--- src/rtl/oddeven_pkg.sv ---
// Shared types and constants for the odd/even counter arbiter.
package oddeven_pkg;

  // Arbiter FSM states, 2-bit encoding.
  typedef enum logic [1:0] {
    StIdle  = 2'd0,
    StClear = 2'd1,
    StRun   = 2'd2,
    StDone  = 2'd3
  } state_e;

  // Default width of the burst-length inputs and the step counter.
  localparam int unsigned LEN_W_DEFAULT = 4;

  // Requester indices.
  localparam logic REQ_ID0 = 1'b0;
  localparam logic REQ_ID1 = 1'b1;

endpackage

--- src/rtl/oddeven_rr_pick.sv ---
// Two-way requester picker.
// Build option: define ODDEVEN_ARB_PRIO_EN for fixed priority (requester 0 wins ties);
// otherwise ties are resolved by the round-robin pointer.
module oddeven_rr_pick
  import oddeven_pkg::*;
(
  input  logic req0_i,
  input  logic req1_i,
  input  logic ptr_i,     // requester favoured on a tie
  output logic winner_o,
  output logic valid_o
);

`ifdef ODDEVEN_ARB_PRIO_EN
  // Pointer has no effect under fixed priority.
  logic unused_ptr;
  assign unused_ptr = ptr_i;
`endif

  // Choose the winning requester from the current requests.
  always_comb begin
    valid_o  = req0_i | req1_i;
    winner_o = REQ_ID0;
`ifdef ODDEVEN_ARB_PRIO_EN
    if (!req0_i && req1_i) begin
      winner_o = REQ_ID1;
    end
`else
    if (req0_i && req1_i) begin
      winner_o = ptr_i;
    end else if (req1_i) begin
      winner_o = REQ_ID1;
    end
`endif
  end

endmodule

--- src/rtl/oddeven_arbiter.sv ---
// Arbitrates two requesters for a shared 3-bit odd/even counter. The winner gets a counter
// clear, then exactly LEN step-enable cycles in its latched mode, then a DONE pulse.
// Build option: ODDEVEN_ARB_PRIO_EN selects fixed priority instead of round-robin.
module oddeven_arbiter
  import oddeven_pkg::*;
#(
  parameter int unsigned LEN_W = LEN_W_DEFAULT
) (
  input  logic             CLK,
  input  logic             RST,
  input  logic             REQ0,
  input  logic             MODE0,
  input  logic [LEN_W-1:0] LEN0,
  input  logic             REQ1,
  input  logic             MODE1,
  input  logic [LEN_W-1:0] LEN1,
  output logic             GNT0,
  output logic             GNT1,
  output logic             DONE0,
  output logic             DONE1,
  output logic             K,
  output logic             STEP,
  output logic             CNT_RST_N,
  output logic             BUSY
);

  state_e           state_q, state_d;
  logic             owner_q, owner_d;
  logic             mode_q, mode_d;
  logic [LEN_W-1:0] len_q, len_d;
  logic [LEN_W-1:0] cnt_q, cnt_d;
  logic [LEN_W-1:0] cnt_inc;
  logic             ptr_q, ptr_d;

  logic gnt0_q, gnt0_d, gnt1_q, gnt1_d;
  logic done0_q, done0_d, done1_q, done1_d;
  logic k_q, k_d, step_q, step_d, cnt_rst_n_q, cnt_rst_n_d, busy_q, busy_d;

  logic pick_winner, pick_valid;
  logic owner_req;

  oddeven_rr_pick u_pick (
    .req0_i   (REQ0),
    .req1_i   (REQ1),
    .ptr_i    (ptr_q),
    .winner_o (pick_winner),
    .valid_o  (pick_valid)
  );

  assign owner_req = (owner_q == REQ_ID1) ? REQ1 : REQ0;
  assign cnt_inc   = cnt_q + LEN_W'(1);

  // Next-state logic; outputs are decoded from the next state so they come out of flops.
  always_comb begin
    state_d = state_q;
    owner_d = owner_q;
    mode_d  = mode_q;
    len_d   = len_q;
    cnt_d   = cnt_q;
    ptr_d   = ptr_q;

    unique case (state_q)
      StIdle: begin
        if (pick_valid) begin
          owner_d = pick_winner;
          mode_d  = (pick_winner == REQ_ID1) ? MODE1 : MODE0;
          len_d   = (pick_winner == REQ_ID1) ? LEN1 : LEN0;
          cnt_d   = '0;
          state_d = StClear;
        end
      end
      StClear: begin
        // A dropped request abandons the burst; the turn still passes on.
        if (!owner_req) begin
          state_d = StIdle;
          ptr_d   = ~owner_q;
        end else if (len_q == '0) begin
          state_d = StDone;
        end else begin
          state_d = StRun;
        end
      end
      StRun: begin
        cnt_d = cnt_inc;
        if (!owner_req) begin
          state_d = StIdle;
          ptr_d   = ~owner_q;
        end else if (cnt_inc == len_q) begin
          state_d = StDone;
        end
      end
      StDone: begin
        state_d = StIdle;
        ptr_d   = ~owner_q;
      end
      default: state_d = StIdle;
    endcase

    gnt0_d      = (state_d != StIdle) && (owner_d == REQ_ID0);
    gnt1_d      = (state_d != StIdle) && (owner_d == REQ_ID1);
    done0_d     = (state_d == StDone) && (owner_d == REQ_ID0);
    done1_d     = (state_d == StDone) && (owner_d == REQ_ID1);
    k_d         = (state_d != StIdle) ? mode_d : 1'b0;
    step_d      = (state_d == StRun);
    cnt_rst_n_d = (state_d != StClear);
    busy_d      = (state_d != StIdle);
  end

  // State and registered outputs.
  always_ff @(posedge CLK or posedge RST) begin
    if (RST) begin
      state_q     <= StIdle;
      owner_q     <= REQ_ID0;
      mode_q      <= 1'b0;
      len_q       <= '0;
      cnt_q       <= '0;
      ptr_q       <= REQ_ID0;
      gnt0_q      <= 1'b0;
      gnt1_q      <= 1'b0;
      done0_q     <= 1'b0;
      done1_q     <= 1'b0;
      k_q         <= 1'b0;
      step_q      <= 1'b0;
      cnt_rst_n_q <= 1'b1;
      busy_q      <= 1'b0;
    end else begin
      state_q     <= state_d;
      owner_q     <= owner_d;
      mode_q      <= mode_d;
      len_q       <= len_d;
      cnt_q       <= cnt_d;
      ptr_q       <= ptr_d;
      gnt0_q      <= gnt0_d;
      gnt1_q      <= gnt1_d;
      done0_q     <= done0_d;
      done1_q     <= done1_d;
      k_q         <= k_d;
      step_q      <= step_d;
      cnt_rst_n_q <= cnt_rst_n_d;
      busy_q      <= busy_d;
    end
  end

  assign GNT0      = gnt0_q;
  assign GNT1      = gnt1_q;
  assign DONE0     = done0_q;
  assign DONE1     = done1_q;
  assign K         = k_q;
  assign STEP      = step_q;
  assign CNT_RST_N = cnt_rst_n_q;
  assign BUSY      = busy_q;

endmodule

--- config.mk ---
export PLATFORM = ihp-sg13g2
export DESIGN_NAME = oddeven_arbiter
export DESIGN_NICKNAME = d
export VERILOG_FILES = /design/src/rtl/oddeven_pkg.sv /design/src/rtl/oddeven_rr_pick.sv /design/src/rtl/oddeven_arbiter.sv
export SDC_FILE = /design/constraint.sdc
export NUM_CORES = 1
export LEC_CHECK = 0
export ABC_AREA = 1
export BUFFER_PORTS_ARGS = -buffer_cell sg13g2_buf_4
export CORE_AREA = 22 22 85 88
export CTS_CLUSTER_DIAMETER = 60
export DETAILED_ROUTE_END_ITERATION = 12
export DIE_AREA = 0 0 107 110
export PLACE_DENSITY = 0.82
export SYNTH_ARGS = -nofsm -noshare
export SYNTH_HDL_FRONTEND = slang
export SYNTH_HIERARCHICAL = 1
export SYNTH_SLANG_ARGS = --single-unit
export TNS_END_PERCENT = 5
--- constraint.sdc ---
create_clock -name CLK -period 1.42 [get_ports CLK]
set_input_delay 0.071 -clock CLK [delete_from_list [all_inputs] [get_ports CLK]]
set_output_delay 0.071 -clock CLK [all_outputs]
set_load 0.02 [all_outputs]
After elaboration in Yosys (flattened, before gate mapping). Index checks and enable logic that the tools add are counted.

Flip-flop bits (word level): 21. Output and inout bits: 8. Word-level logic and storage cells: 61.

$add $sub $neg: 1. Equal/unequal tests: 9. Multiplexer cells: 20. Bitwise logic cells: 3. Reductions and logical operators: 14.

Operators with widths (number): $mux 1 (11); $eq 2x2->1 const B (4); $mux 2 (4); $mux 4 (2); $pmux 2 s4 (1); $pmux 4 s2 (1); $reduce_and 2->1 (3); $reduce_bool 2->1 (3); $logic_and 1x1->1 (5); $add 4x1->4 const B (1); $eq 4x4->1 (1); $logic_not 4->1 (1); $ne 2x2->1 const B (2); $eq 2x1->1 const B (1); $logic_not 2->1 (1); $ne 2x1->1 const B (1); $not 1->1 (2); $pmux 1 s2 (1); $reduce_or 2->1 (1); $or 1x1->1 (1).

Logic depth before layout (Yosys ltp). Gate-level depths: netlist of the first run.

Depth in word-level cells: 7. Depth in mapped cells: 11.

By module. Netlist of the first run, hierarchy kept.

Modules (own cells, without submodules): oddeven_arbiter (times used 1, cells an instance 117, area each 1798.1 um^2, seq. area each 1028.8 um^2); oddeven_rr_pick (times used 1, cells an instance 4, area each 41.7 um^2, seq. area each 0.0 um^2).

Worst setup path before layout of the first run. OpenSTA, ideal clock, no wires.

Path kind: register to register. Start point: register cnt_q[0]. End point: register gnt0_q (netlist: GNT0). Arrival time: 0.877 ns. Data required time: 1.301 ns. Slack: 0.424 ns. Cell stages (with the launch flop): 9. Buffers on the path: 0. Period minus slack after synthesis: 0.996 ns. Cells stage by stage: dfrbpq_1 > nand3_1 > xor2_1 > nand2_2 > nand2_2 > nand2_2 > nand3_1 > nor2b_2 > nor2b_1.

Cells in the longest elaborated chain, start to end: 7.

Ends and longest elaborated chain: start: declaration (RTL line oddeven_arbiter.sv:31) `logic [LEN_W-1:0] cnt_q, cnt_d;`; start signal: assignment (RTL line oddeven_arbiter.sv:131) `cnt_q <= cnt_d;`; $add 4x1->4 (RTL line oddeven_arbiter.sv:51) `assign cnt_inc = cnt_q + LEN_W'(1);`; $eq 4x4->1 (RTL line oddeven_arbiter.sv:88) `end else if (cnt_inc == len_q) begin`; $mux 2 (RTL line oddeven_arbiter.sv:88); $mux 2 (RTL line oddeven_arbiter.sv:85) `if (!owner_req) begin`; $pmux 2 s4 (RTL line oddeven_arbiter.sv:62) `unique case (state_q)`; named net state_d[0] (RTL line oddeven_arbiter.sv:27) `state_e state_q, state_d;`; $reduce_bool 2->1 (RTL line oddeven_arbiter.sv:99) `gnt0_d = (state_d != StIdle) && (owner_d == REQ_ID0);`; $logic_and 1x1->1 (RTL line oddeven_arbiter.sv:99); named net gnt0_d (RTL line oddeven_arbiter.sv:35) `logic gnt0_q, gnt0_d, gnt1_q, gnt1_d;`; end signal: assignment (RTL line oddeven_arbiter.sv:133) `gnt0_q <= gnt0_d;`; end: declaration (RTL line oddeven_arbiter.sv:35).

The timed path passes the listed nets, and every way through them passes these cells. A chain may end at the register's enable or synchronous reset.

Worst setup path in the final report of the first run. Same ends and word-level chain as after synthesis.

==> results of run 1 <==
-- kinds of logic (layout without fill, tap and decap cells) --
kind of cell / count (synthesis) / after routing / share of synthesized area [%]
compound gates: 20 / 20 / 10.2
xor+xnor: 3 / 3 / 2.37
buf+inv: 23 / 54 / 7.40
flops: 21 / 21 / 55.9
simple gates: 54 / 54 / 24.2
-- placed cells by master, fill, tap and decap left out, types with 4 or more instances in the layout --
master	netlist	final
inv_1	19	22
dfrbpq_1	21	21
nand2_1	21	21
buf_4	0	21
o21ai_1	11	11
nor2_1	11	11
a21oi_1	8	8
nand2b_1	7	7
buf_2	0	5
nand3_1	4	4
nor2b_1	4	4
buf_1	2	4
-- metal layers --
layer	vias to the layer above	GRT usage (%)	part of all wire (%)
Metal5	-	0	0
Metal4	0	0	3.5
Metal3	29	6.31	39
Metal2	352	11.4	58
Metal1	450	-	-
-- registers in the layout, indices dropped and copies added, names as in the netlist --
name,cells
ptr_q,1
DONE0,1
GNT1,1
mode_q,1
GNT0,1
cnt_q,4
K,1
owner_q,1
state_q,2
DONE1,1
CNT_RST_N,1
STEP,1
len_q,4
BUSY,1
-- worst paths after layout --
kind	to	start	slack [ns]	cells past startpoint
min reg2reg	cnt_q[2]	cnt_q[2]	0.32	2
min in group asynchronous	owner_q	RST	0.19	2
max in group asynchronous	CNT_RST_N	RST	0.94	3
max reg2reg	GNT0	cnt_q[0]	0.22	9
max	GNT0	cnt_q[0]	0.22	9
min	len_q[3]	LEN1[3]	0.09	3
-- power by group through the flow --
stage	logic [mW]	clock network [mW]	registers, mW
after CTS	0.583	0.210	1.19
after detailed placement	0.581	0	1.21
final	0.577	0.203	1.19
after global placement	0.551	0	1.20
after floorplan	0.350	0	1.21
after global routing	0.654	0.234	1.21
-- critical path: stages, from the launching register on --
cell	delay [ns]
dfrbpq_1	0.25
nand3_1	0.21
nand2_1	0.11
nand2_1	0.06
nand2_1	0.05
nor2_1	0.05
nand2_2	0.04
nand3_1	0.14
nor2b_2	0.12
nor2b_1	0.05
-- layout make-up --
cell class	instances	area, um2	area share [%]
multi-input combinational	77	675	30.4
timing repair buffer	25	334	15.0
inverter	21	122	5.47
sequential	21	1030	46.3
clock inverter	3	16.3	0.735
clock buffer	5	45.4	2.04
-- stage by stage --
| stage | util, % | setup WS [ns] | std cells | hold slack, ns | cell area (um2) |
|---|---|---|---|---|---|
| floorplan | - | 0.424 | 121 | 0.220 | 1840 |
| global placement | 53.4 | 0.359 | 144 | 0.291 | 2160 |
| detailed placement | 53.4 | 0.242 | 144 | 0.293 | 2160 |
| CTS | 55.0 | 0.230 | 152 | 0.0816 | 2220 |
| global route | 55.0 | 0.112 | 152 | 0.0827 | 2220 |
| finish | 55.0 | 0.224 | 152 | 0.0888 | 2220 |
==> metrics.txt, run 1 <==
max-fanout violation count 0; crit end category flop; TritonCTS clock tree done; GRT overflow 0; drt drc 0; worst hold path class primary input to flop; Num CTS Buffers 5; Net Count, Synth 135; status complete, no violations; peak supply drop 8.63 mV; vias in the first global route 873; Max-slew headroom 83.6%; routed vias/inst 5.47; Fin Clk Skew 0.00280 ns; Synth top cells by count dfrbpq_1 (21), nand2_1 (21), inv_1 (19); post-synth top area share 55.9%; Fin. Hold Viols 0; largest cells by area after synthesis dfrbpq_1 (56%), nand2_1 (8.3%), inv_1 (5.6%); Internal Power 1.42 mW; fill cell count 221; WL Metal2 1830 um; Max Cap Viol 0; GPL Wtd Cong 0.524; share of cells above drive strength 1 21.7%; final period utilization 84.2%; Seq cells post-synth 21; Synth area leader dfrbpq_1; Tap Cells 0; CP max FO 6; Startpoint Class flop; Nets 165; Clk network pwr share 10.3%; first-pass GRT wire length 5390 um; CTS sink cnt 21; power density over the cells 888 nW/um2; Distinct cells, synth 20; Resize count post-CTS 0; H-tree depth 2; Final ANT Viol Nets 0; Metal4 wire length 110 um; clock tree root driver cell buf_2; CTS Buffer Depth 2; WL final 3170 um; Hold Buf Count CTS 0; total power 1.97 mW; # rows 17; max-slew violations 0; Syn Area/Cell 15.2 um2; Final setup viols 0; Die X-Extent 107 um; fmax 836 MHz; RSZ-0062 raised after global routing false; DRT iter0 DRCs 72; post-synthesis cell count 121; Avg WL per Cell 20.8 um; Clock Latency Late Sink 0.20 ns; Global Route Usage Sum 4.30%; Ports 22; Antenna diodes 0; largest net degree at the start of global routing 9; Detail Placement HPWL 2620 um; CTS clock-pin slew for the worst setup and hold paths 0.06 ns; die area 11,800 um2; Vias 831; part of the power in registers 60.4%; CP required 1.51 ns; initial core utilization 45.5%; port bufs 21; yosys synthesis warning count 4; TNS Setup 0 ns; Metal3 wire length 1230 um; Slew @ Worst Pin 0.410 ns; P_sw 0.550 mW; top_reg_cell synth dfrbpq_1; Area Overhead vs Synth 20.7%; register area share after synthesis 55.9%; Worst Path Arrival 1.28 ns; Pleak 128 nW; die height 110 um; synthesized cell area 1840 um2; antenna violations before repair 0; First-pass DRT Iterations 4; core area 4040 um2; minimum clock period 1.20 ns; Net Sw Frac 27.9%; Crit Path Class flop to flop; combinational share of power 29.3%; Post-CTS Setup Inserts 0
Note: power is estimated with default switching activity, not from simulation.
==> run 2, diff against run 1 <==
Settings changed: PLACE_DENSITY 0.82 to 0.85.
Clock period 1.42 ns to 0.98 ns, I/O delays scaled along.
==> metrics.txt, run 2 (same netlist as run 1, synthesis figures left out) <==
status complete, but fails checks; failing checks setup timing; Crit path max-delay family simple AND/OR/NAND/NOR gates; peak supply drop 18.2 mV (+110%); most common cell after layout, fill and taps aside buf_4; Die X-Extent 107 um (unchanged); drt drc 0 (unchanged); combinational share of power 32.5% (+3.2 points); final period utilization 108% (+24 points); CP required 1.06 ns (-0.45 ns); Nets 182 (+10%); Net Sw Frac 28.4% (+0.45 points); Clock Latency Late Sink 0.20 ns (about the same); die height 110 um (unchanged); routed vias/inst 5.35 (-2.2%); TritonCTS clock tree done; share of cells above drive strength 1 28.4% (+6.7 points); part of the power in registers 57.3% (-3.1 points); crit-path max cell delay 0.21 ns (-0.04 ns); non-filler instance count after layout 169 (+11%); Internal Power 2.14 mW (+51%); CTS Buffer Depth 2 (unchanged); initial core utilization 45.5% (unchanged); antenna violations before repair 0 (unchanged); Cell Chain, Critical Path buf_8 > nand2_2 > buf_1 > nand3_1 > nand2_1 > nand2_1 > nor2_2 > nand2_2 > buf_1 > nand2_2 > inv_2 > nor2_1; Final setup viols 7 (+7); worst hold path class primary input to flop; vias in the first global route 886 (+1.5%); Detail Placement HPWL 2770 um (+5.8%); CTS clock-pin slew for the worst setup and hold paths 0.07 ns (about the same); Avg WL per Cell 20.9 um (about the same); H-tree depth 2 (unchanged); RSZ-0062 raised after global routing true; Area Overhead vs Synth 30.9%; commonest cells after routing, fill and taps aside buf_4 (22), inv_1 (21), dfrbpq_1 (20); crit end category flop; Ports 22 (unchanged); die area 11,800 um2 (unchanged); Max-slew headroom 90.9% (+7.2 points); most frequent cell on the critical path nand2_2; First-pass DRT Iterations 4 (unchanged); GPL Wtd Cong 0.515 (-1.8%); Vias 904 (+8.8%); max-fanout violation count 0 (unchanged); slowest cell on the critical path dfrbpq_2; WL final 3520 um (+11%); Fin. Hold Viols 0 (unchanged); first-pass GRT wire length 5630 um (+4.4%); Fin Clk Skew 0.00875 ns (+0.00595 ns); fmax 946 MHz (+13%); number of cells after detailed placement 157 (+9.0%); minimum clock period 1.06 ns (-0.138 ns); Final ANT Viol Nets 0 (unchanged); Crit Path Class flop to flop; power density over the cells 1240 nW/um2 (+40%); largest net degree at the start of global routing 9 (unchanged); Num CTS Buffers 5 (unchanged); GRT overflow 0 (unchanged); CP bufs+invs 4 (+4); CTS sink cnt 21 (unchanged); CP max FO 5 (-1); Antenna diodes 0 (unchanged); biggest regs cnt_q: 4 flops, len_q: 4 flops, state_q: 2 flops; Pleak 115 nW (-9.7%); Tap Cells 0 (unchanged); Worst Path Arrival 1.14 ns (-0.14 ns); core area 4040 um2 (unchanged); port bufs 21 (unchanged); Placement Setup Slack -0.168 ns (-0.410 ns); max-slew violations 0 (unchanged); # rows 17 (unchanged); Global Route Usage Sum 4.55% (+0.25 points); TNS Setup -0.473 ns (-0.473 ns); P_sw 0.847 mW (+54%); setup ws final -0.0775 ns (-0.302 ns); clock tree root driver cell buf_2; DRT iter0 DRCs 42 (-42%); Max Cap Viol 0 (unchanged); Slew @ Worst Pin 0.229 ns (-0.181 ns); Clk network pwr share 10.2% (about the same); Startpoint Class flop
run 2: changes by cell type in the layout (fill, tap and decap cells not counted), moves of 3 or more:
cell / previous run / this run
buf_1: 4 / 16
buf_2: 5 / 8
nand2_1: 21 / 15
nand2_2: 3 / 9
run 2: worst min-delay path: stages:
cell and delay, ns:
buf_4 0.06, o21ai_1 0.08, a21oi_1 0.05
run 2: area by class of cell:
type                    count  area [um2]
clock inverters             3        16.3
inverters                  21         123
flip-flops and latches     21        1030
repair buffers             42         486
fillers                   231        1630
clock buffers               5        45.4
multi-input cells          77         706
run 2: power groups by stage:
stage          registers [mW]  clock network, mW  logic, mW
4_1_cts                  1.71              0.310      0.956
2_1_floorplan            1.76                  0      0.508
6_report                 1.71              0.303      0.971
3_3_place_gp             1.72                  0      0.875
5_1_grt                  1.73              0.351       1.08
3_5_place_dp             1.73                  0      0.919
run 2: through the flow:
| stage | utilization [%] | total power, mW | hold WS (ns) | cell area, um2 |
|---|---|---|---|---|
| 3_3_place_gp | 55.9 | 2.60 | 0.263 | 2260 |
| 6_report | 59.6 | 2.99 | 0.0563 | 2410 |
| 5_1_grt | 59.6 | 3.16 | 0.0336 | 2410 |
| 4_1_cts | 59.0 | 2.98 | 0.0512 | 2380 |
| 3_5_place_dp | 55.9 | 2.65 | 0.275 | 2260 |
| 2_1_floorplan | - | 2.26 | 0.198 | 1840 |
run 2: final timing paths:
check	startpoint	to	slack, ns	cells after the start
max in group asynchronous	RST	GNT0	0.60	3
min	LEN1[1]	len_q[1]	0.06	3
min reg2reg	mode_q	mode_q	0.32	2
max	cnt_q[0]	DONE0	-0.08	12
min in group asynchronous	RST	state_q[1]	0.17	2
max reg2reg	cnt_q[0]	DONE0	-0.08	12
run 2: per-layer routing:
layer / share of wire, % / GRT usage (%) / vias up / wire length (um)
Metal3: 39 / 6.56 / 20 / 1370
Metal1: - / - / 485 / -
Metal4: 2.3 / 0 / 0 / 80
Metal5: 0 / 0 / - / 0
Metal2: 59 / 12.3 / 399 / 2080
run 2: repair_timing:
action                                  in CTS  in global routing
pin swaps                                    2                  4
resized for setup                            6                  5
hold buffers                                 0                  0
endpoints found under the setup margin       8                  9
setup buffers                                3                  1
